==> src/rtl/uart_tx_frame_ctrl_pkg.sv <==
// Shared definitions for the UART TX frame controller: FSM state codes,
// line levels and parity type codes.
package uart_tx_frame_ctrl_pkg;

  typedef enum logic [2:0] {
    ST_IDLE   = 3'd0,
    ST_START  = 3'd1,
    ST_DATA   = 3'd2,
    ST_PARITY = 3'd3,
    ST_STOP   = 3'd4
  } tx_state_e;

  localparam logic LINE_IDLE  = 1'b1;
  localparam logic LINE_START = 1'b0;
  localparam logic LINE_STOP  = 1'b1;

  localparam logic PAR_EVEN = 1'b0;
  localparam logic PAR_ODD  = 1'b1;

endpackage

==> src/rtl/uart_tx_frame_ctrl_parity_calc.sv <==
// Combinational N-bit parity; odd_i flips the result so the frame's total
// count of ones (data + parity bit) comes out even or odd as selected.
module uart_parity_calc #(
  parameter int N = 8
) (
  input  logic [N-1:0] data_i,
  input  logic         odd_i,
  output logic         par_o
);

  // Reduction XOR gives even parity; XOR with the type selects odd.
  always_comb begin
    par_o = (^data_i) ^ odd_i;
  end

endmodule

==> src/rtl/uart_tx_frame_ctrl.sv <==
// UART TX frame controller. Latches one byte per handshake, sequences
// start -> data (from the serializer) -> optional parity -> stop at one bit
// per clock, and cross-checks the serializer done pulse against a local
// shadow count of data bits.
module uart_tx_frame_ctrl
  import uart_tx_frame_ctrl_pkg::*;
#(
  parameter int WIDTH = 3
) (
  input  logic                TxCtrl_CLK,
  input  logic                TxCtrl_RST_ASYN,
  input  logic [2**WIDTH-1:0] TxCtrl_DataIn,
  input  logic                TxCtrl_DataValid,
  input  logic                TxCtrl_ParEn,
  input  logic                TxCtrl_ParType,
  input  logic                TxCtrl_SerDone,
  input  logic                TxCtrl_SerData,
  output logic [2**WIDTH-1:0] TxCtrl_SerParallel,
  output logic                TxCtrl_SerEn,
  output logic                TxCtrl_TxOut,
  output logic                TxCtrl_Busy,
  output logic                TxCtrl_FrameErr
);

  localparam int N = 2**WIDTH;
  localparam logic [WIDTH-1:0] LAST_BIT = WIDTH'(N-1);

  tx_state_e        state_q, state_d;
  logic [N-1:0]     data_q, data_d;
  logic             par_q, par_d;
  logic             par_en_q, par_en_d;
  logic [WIDTH-1:0] shadow_q, shadow_d;
  logic             err_q, err_d;

  logic par_calc;
  logic accept;
  logic last_bit;

  uart_parity_calc #(.N(N)) u_parity (
    .data_i (TxCtrl_DataIn),
    .odd_i  (TxCtrl_ParType),
    .par_o  (par_calc)
  );

  // A new byte is only taken when the line is idle or finishing a stop bit,
  // which is what allows back-to-back frames with no idle gap.
  assign accept   = TxCtrl_DataValid && ((state_q == ST_IDLE) || (state_q == ST_STOP));
  assign last_bit = (shadow_q == LAST_BIT);

  // Next-state, latch and shadow-counter logic.
  always_comb begin
    state_d  = state_q;
    data_d   = data_q;
    par_d    = par_q;
    par_en_d = par_en_q;
    shadow_d = shadow_q;
    // Done must coincide with the last data bit; anything else is flagged.
    err_d    = (state_q == ST_DATA) && (TxCtrl_SerDone != last_bit);
    case (state_q)
      ST_IDLE, ST_STOP: begin
        if (accept) begin
          data_d   = TxCtrl_DataIn;
          par_d    = par_calc;
          par_en_d = TxCtrl_ParEn;
          shadow_d = '0;
          state_d  = ST_START;
        end else begin
          state_d  = ST_IDLE;
        end
      end
      ST_START: begin
        shadow_d = '0;
        state_d  = ST_DATA;
      end
      ST_DATA: begin
        shadow_d = shadow_q + WIDTH'(1);
        // Leave on our own count; SerDone is only checked, never trusted.
        if (last_bit) state_d = par_en_q ? ST_PARITY : ST_STOP;
      end
      ST_PARITY: state_d = ST_STOP;
      default:   state_d = ST_IDLE;
    endcase
  end

  // State and datapath registers; reset drops the line immediately.
  always_ff @(posedge TxCtrl_CLK or negedge TxCtrl_RST_ASYN) begin
    if (!TxCtrl_RST_ASYN) begin
      state_q  <= ST_IDLE;
      data_q   <= '0;
      par_q    <= 1'b0;
      par_en_q <= 1'b0;
      shadow_q <= '0;
      err_q    <= 1'b0;
    end else begin
      state_q  <= state_d;
      data_q   <= data_d;
      par_q    <= par_d;
      par_en_q <= par_en_d;
      shadow_q <= shadow_d;
      err_q    <= err_d;
    end
  end

  // Line mux and status outputs decoded from the state register.
  always_comb begin
    TxCtrl_TxOut = LINE_IDLE;
    TxCtrl_Busy  = 1'b1;
    TxCtrl_SerEn = 1'b0;
    case (state_q)
      ST_IDLE:   TxCtrl_Busy  = 1'b0;
      ST_START:  TxCtrl_TxOut = LINE_START;
      ST_DATA: begin
        TxCtrl_TxOut = TxCtrl_SerData;
        TxCtrl_SerEn = 1'b1;
      end
      ST_PARITY: TxCtrl_TxOut = par_q;
      ST_STOP:   TxCtrl_TxOut = LINE_STOP;
      default:   TxCtrl_Busy  = 1'b0;
    endcase
  end

  assign TxCtrl_SerParallel = data_q;
  assign TxCtrl_FrameErr    = err_q;

endmodule

==> config.mk <==
export PLATFORM = ihp-sg13g2
export DESIGN_NAME = uart_tx_frame_ctrl
export DESIGN_NICKNAME = d
export VERILOG_FILES = /design/src/rtl/uart_tx_frame_ctrl_pkg.sv /design/src/rtl/uart_tx_frame_ctrl_parity_calc.sv /design/src/rtl/uart_tx_frame_ctrl.sv
export SDC_FILE = /design/constraint.sdc
export NUM_CORES = 1
export LEC_CHECK = 0
export BUFFER_PORTS_ARGS = -buffer_cell sg13g2_buf_4
export CORE_AREA = 20 20 83 86
export CTS_CLUSTER_SIZE = 7
export DETAILED_ROUTE_END_ITERATION = 6
export DIE_AREA = 0 0 103 106
export PLACE_DENSITY = 0.72
export SYNTH_ARGS = -nofsm -noshare
export SYNTH_HDL_FRONTEND = slang
export SYNTH_SLANG_ARGS = --single-unit
==> constraint.sdc <==
create_clock -name TxCtrl_CLK -period 2.4 [get_ports TxCtrl_CLK]
set_input_delay 0.36 -clock TxCtrl_CLK [delete_from_list [all_inputs] [get_ports TxCtrl_CLK]]
set_output_delay 0.36 -clock TxCtrl_CLK [all_outputs]
set_load 0.01 [all_outputs]
==> results_dict.tcl, run 1 <==
set metrics [dict create \
    cts_hold_buf 0 \
    grt_start_max_net_pins 9 \
    avgSynthCellArea_sq_um 20.80 \
    grt_antenna_before_repair 0 \
    crit_family "buffers and inverters" \
    cts_resized 0 \
    ys_seq_area_share_pct 54.84 \
    tightest_slew_ps 216.0 \
    clk_latency_ps 180 \
    tap-cell-count 0 \
    io_buffers 26 \
    drt-initial-drc-count 27 \
    syn_nets 88 \
    rsz0062_at_grt "no" \
    p_seq_share_pct 56.5 \
    path_cells "buf_1 -> nor2_2 -> xnor2_1 -> buf_4" \
    fp.dieW_um 103 \
    finClkSkew_ps 4.468 \
    cellLeakagePower_nw 128.9 \
    finalSetupViolations 0 \
    drive_gt1_share_pct 32.11 \
    maxCapViolations 0 \
    crit_required_ps 2040 \
    layout.nets 123 \
    period_share_pct 51.45 \
    dieArea_sq_um 10920 \
    critPathMaxStageDelay_ps 220 \
    core_area_sq_um 3774 \
    gp_congestion 0.5360 \
    synth.distinct_cells 21 \
    max_clock_freq_mhz 809.9 \
    drc_errors 0 \
    ios 27 \
    critPathMaxFanout 6 \
    crit_slowest_cell "dfrbpq_1" \
    gr-total-overflow 0 \
    wl_mm 2.571 \
    min_period_ps 1235 \
    viasPerCell 5.477 \
    wl_per_cell_um 23.59 \
    start_util_pct 40.24 \
    cts_inserted_buffers 5 \
    yosysWarnings 1 \
    n_antenna_cell 0 \
    clkTransAtPathRegs_ps 50 \
    worstPathArrival_ps 870 \
    crit_path_end_kind "output port" \
    hold_path_class "register to register" \
    hold_viol_final 0 \
    worst-path-buf-inv 2 \
    tns_ps 0 \
    clockBufferDepth 2 \
    root_buffer "buf_2" \
    netlist_area_sq_um 1519 \
    dp_cells 101 \
    final_cell_mix "buf_4 (26), dfrbpq_1 (17), xnor2_1 (9), mux2_1 (9), o21ai_1 (6)" \
    layoutNonFillerInstCount 109 \
    cts_tree "done" \
    p_per_area_nw_per_um2 559.1 \
    outcome "completed" \
    grtUsageTotal_pct 3.661 \
    p_comb_share_pct 33.7 \
    pwr-share-clk_pct 9.8 \
    p_int_mw 0.8211 \
    p_switching_mw 0.2633 \
    relSlewSlack_pct 91.38 \
    drv_fanout 0 \
    slew_violations 0 \
    cts_num_sinks 17 \
    grt_pass1_wl_mm 4.104 \
    dpl.hpwl_mm 2.115 \
    syn_inst 73 \
    vias 597 \
    syn2layout_area_growth_pct 27.72 \
    grt_pass1_vias 625 \
    path_class "register to output port" \
    swShare_pct 24.28 \
    core.rowCount 16 \
    ant_nets 0 \
    ys_ff_latch 17 \
    mostFrequentLayoutCell "buf_4" \
    max-vdd-ir-drop_v 0.001755 \
    die_h_um 106 \
    cp-start-kind "register" \
    htreeDepth 2 \
    first_pass_iters 4 \
    post-cts-setup-buffers 0 \
]
power by group through the flow:
stage,registers [mW],clock network [mW],logic [mW]
after global placement,0.618,0,0.364
final,0.612,0.106,0.366
after global routing,0.628,0.121,0.399
after floorplan,0.615,0,0.215
after CTS,0.615,0.111,0.374
after detailed placement,0.619,0,0.375
cell families (layout without fill, tap and decap cells):
family,after synthesis,after routing,synth area share [%]
XOR/XNOR,10,10,9.558
AND/OR/NAND/NOR,21,21,12.78
flip-flops,17,17,54.84
AO/OA/AOI/OAI,11,11,6.927
multiplexers,10,10,12.07
buffers and inverters,4,40,3.823
final timing paths:
path,slack [ps],startpoint,cells after the start,to
min reg2reg,290,par_q,2,par_q
max reg2reg,1300,state_q[1],5,TxCtrl_SerParallel[7]
max,1170,state_q[1],4,TxCtrl_Busy
min,290,par_q,2,par_q
min in group asynchronous,360,TxCtrl_RST_ASYN,1,TxCtrl_SerParallel[0]
max in group asynchronous,1540,TxCtrl_RST_ASYN,3,TxCtrl_SerParallel[1]
layer usage:
layer   GRT usage, %  vias to the layer above  wire length (um)
Metal5             0                        -                 3
Metal4       0.04598                        2                67
Metal3         5.760                       18              1181
Metal2         9.379                      248              1319
Metal1             -                      329                 -
tightest hold or removal path: cells and delay by family (launching register included):
kind / cells / cell delay, ps
simple gates: 1 / 40
compound gates: 1 / 40
flops: 1 / 190
final cells by class:
class / instances / area, sq um
fillers: 212 / 1834
clock buffers: 5 / 45.36
repair buffers: 30 / 406.4
multi-input cells: 52 / 627.8
flip-flops and latches: 17 / 832.8
clock inverters: 3 / 16.33
inverters: 2 / 10.89
flip-flops by register name, indices dropped and copies added (netlist names):
name / count
state_q: 3
par_en_q: 1
TxCtrl_FrameErr: 1
shadow_q: 3
par_q: 1
TxCtrl_SerParallel: 8
cells in the mapped netlist:
library cell	count	area, sq um
nand2_2	1	10.89
mux2_2	1	19.96
a21oi_1	3	27.22
nand3_1	3	27.22
nand3b_1	1	12.70
xor2_1	1	14.52
or2_1	2	18.14
a22oi_1	1	10.85
a21o_1	1	12.70
buf_8	2	47.17
nor2b_1	1	9.072
mux2_1	9	163.3
dfrbpq_1	17	832.8
nor2_2	2	21.77
nand4_1	1	10.89
and2_1	2	18.14
nand2_1	4	29.03
xnor2_1	9	130.6
nand2b_1	4	36.29
o21ai_1	6	54.43
inv_1	2	10.89
stage by stage:
step | power [mW] | setup WS [ps] | utilization [%] | area (sq um) | hold slack, ps
5_1_grt | 1.148 | 1084 | 51.39 | 1940 | 311.1
6_report | 1.084 | 1165 | 51.39 | 1940 | 294.4
3_3_place_gp | 0.9824 | 1332 | 49.76 | 1878 | 280.5
3_5_place_dp | 0.9941 | 1306 | 49.76 | 1878 | 280.8
4_1_cts | 1.100 | 1152 | 51.39 | 1940 | 295.9
2_1_floorplan | 0.8302 | 1450 | - | 1519 | 262.5
Power figures use the tool's default switching activity.
==> run 2: changes to the inputs <==
ABC_AREA = 1   (was not set)
PLACE_DENSITY = 0.73   (was 0.72)
clock period = 1.2 ns   (was 2.4 ns; I/O delays follow)
==> run 2 against run 1 <==
  * Critical path depth increased by 1
  * Clock skew increased by 1.4 ps
  * Clock power increased by 110%
  * Global-route usage increased by 0.31 points
  * Register-to-register slack got worse by 1100 ps
  * Count of clock-buffer cells in the layout unchanged
  * Area after synthesis increased by 2.2%
  * Flip-flop and latch count unchanged
  * Power increased by 110%
  * Combinational power increased by 130%
  * Worst setup slack got worse by 1100 ps
  * Critical endpoint is now TxCtrl_TxOut
  * Largest power group unchanged
==> results_dict.tcl, run 2 <==
set metrics [dict create \
    metal2Wirelength_mm 1.387 \
    syn2layout_area_growth_pct 28.19 \
    avgSynthCellArea_sq_um 18.04 \
    netlist_area_sq_um 1551 \
    clockBufferDepth 2 \
    wl_mm 2.822 \
    die_h_um 106 \
    grtUsageTotal_pct 3.969 \
    tightest_slew_ps 241.9 \
    drv_fanout 0 \
    r2r-start "state_q[1]" \
    min-delay-start "TxCtrl_DataIn[1]" \
    yosysTopAreaCell "dfrbpq_1" \
    cts_hold_buf 0 \
    layoutNonFillerInstCount 122 \
    final_cell_mix "buf_4 (26), nand2_1 (18), dfrbpq_1 (17), inv_1 (8), xnor2_1 (6)" \
    r2r_end "TxCtrl_SerParallel[7]" \
    ant_nets 0 \
    critPathMaxFanout 6 \
    start_util_pct 41.11 \
    fill_cells 212 \
    crit_slowest_cell "dfrbpq_1" \
    crit_required_ps 1020 \
    dpl.hpwl_mm 2.272 \
    io_buffers 26 \
    ios 27 \
    critPathCapture "TxCtrl_TxOut" \
    viasPerCell 5.418 \
    dp_cells 114 \
    max-vdd-ir-drop_v 0.008596 \
    tns_ps 0 \
    htreeDepth 2 \
    synth.distinct_cells 22 \
    grt_pass1_wl_mm 4.485 \
    synth.top_cell.area_share_pct 53.69 \
    ff2ff_path_depth 4 \
    path_class "register to output port" \
    drive_gt1_share_pct 38.52 \
    ys_ff_latch 17 \
    first_pass_iters 4 \
    layout.nets 136 \
    grt_pass1_vias 689 \
    clkTransAtPathRegs_ps 60 \
    slew_violations 0 \
    dieArea_sq_um 10920 \
    period_share_pct 92.90 \
    hold_path_class "input pin to register" \
    critPathMaxStageDelay_ps 250 \
    root_buffer "buf_2" \
    hold_viol_final 0 \
    cp-start-kind "register" \
    grt_start_max_net_pins 9 \
    regArea_sq_um 832.8 \
    path_cells "inv_4 -> nor3_2 -> nand2_1 -> nand3_1 -> buf_4" \
    tap-cell-count 0 \
    core_area_sq_um 3774 \
    mostFrequentLayoutCell "buf_4" \
    core.rowCount 16 \
    multi_input_comb_area_sq_um 624.2 \
    finClkSkew_ps 5.833 \
    outcome "completed" \
    min_period_ps 1115 \
    max_clock_freq_mhz 897.1 \
    gr-total-overflow 0 \
    n_antenna_cell 0 \
    gp_congestion 0.5273 \
    wl_metal4_um 80 \
    cts_resized 0 \
    crit_path_end_kind "output port" \
    maxCapViolations 0 \
    largest_register_ffs 8 \
    p_per_area_nw_per_um2 1149 \
    drt-initial-drc-count 48 \
    synth.most_common_cell "nand2_1" \
    r2r_slack_ps 230 \
    cts_inserted_buffers 5 \
    syn_nets 101 \
    clk_latency_ps 190 \
    rsz0062_at_grt "no" \
    finalSetupViolations 0 \
    cp-startpoint "state_q[1]" \
    worstPathArrival_ps 930 \
    cellLeakagePower_nw 125.7 \
    yosys-top-cells-area "dfrbpq_1 (54%), nand2_1 (8.4%), mux2_1 (5.8%)" \
    syn_inst 86 \
    vias 661 \
    cts_num_sinks 17 \
    fp.dieW_um 103 \
    grt_antenna_before_repair 0 \
    wl_per_cell_um 23.13 \
    post-cts-setup-buffers 0 \
    synthTopCellsByCount "nand2_1 (18), dfrbpq_1 (17), xnor2_1 (6)" \
    synthFlopType "dfrbpq_1" \
    cts_tree "done" \
    yosysWarnings 1 \
    place_ws_ps 245.9 \
    wl_metal3_mm 1.353 \
    relSlewSlack_pct 90.35 \
    fin_ws_ps 85.26 \
    hold_ws_ps 170.7 \
    ys_seq_area_share_pct 53.69 \
    drc_errors 0 \
]
[run 2: logic make-up (layout without fill, tap and decap cells)]
family,Yosys count,after routing,synth area share [%]
AOI/OAI and AO/OA,9,9,6.430
xor gates and xnor gates,6,6,5.614
buffers and inverters,11,47,6.082
DFF,17,17,53.69
muxes,7,7,8.421
and+or+nand+nor,36,36,19.77
[run 2: layout make-up]
class	count	area share, %
flip-flops and latches	17	41.88
multi-input cells	58	31.39
repair buffers	29	20.07
inverters	10	3.558
clock buffers	5	2.281
clock inverters	3	0.8212
[run 2: worst min-delay path by stage]
stage,end,cells after the start
4_1_cts,TxCtrl_SerParallel[1],3
6_report,TxCtrl_SerParallel[1],3
3_3_place_gp,shadow_q[1],2
3_5_place_dp,shadow_q[1],2
2_1_floorplan,shadow_q[1],2
5_1_grt,par_en_q,2
[run 2: power by group]
group	internal, mW	switching [mW]
Sequential	1.12	0.115
Clock	0.0903	0.132
Combinational	0.453	0.372
[run 2: critical path, delay by kind of cell (launching register included)]
kind          cells  cell delay [ps]
flops             1              250
simple gates      3              350
buf+inv           2              150
[run 2: layer usage]
| layer | vias up | track usage [%] | part of all wire, % |
|---|---|---|---|
| Metal5 | - | 0 | 0 |
| Metal4 | 0 | 0 | 2.8 |
| Metal3 | 16 | 6.550 | 48 |
| Metal2 | 285 | 9.793 | 49 |
| Metal1 | 360 | - | - |
[run 2: per-stage QoR]
stage / instance area [sq um] / util (%) / total power [mW]
CTS: 1989 / 52.69 / 2.309
global route: 1989 / 52.69 / 2.420
detailed placement: 1927 / 51.06 / 2.082
floorplan: 1551 / - / 1.700
finish: 1989 / 52.69 / 2.286
global placement: 1927 / 51.06 / 2.058
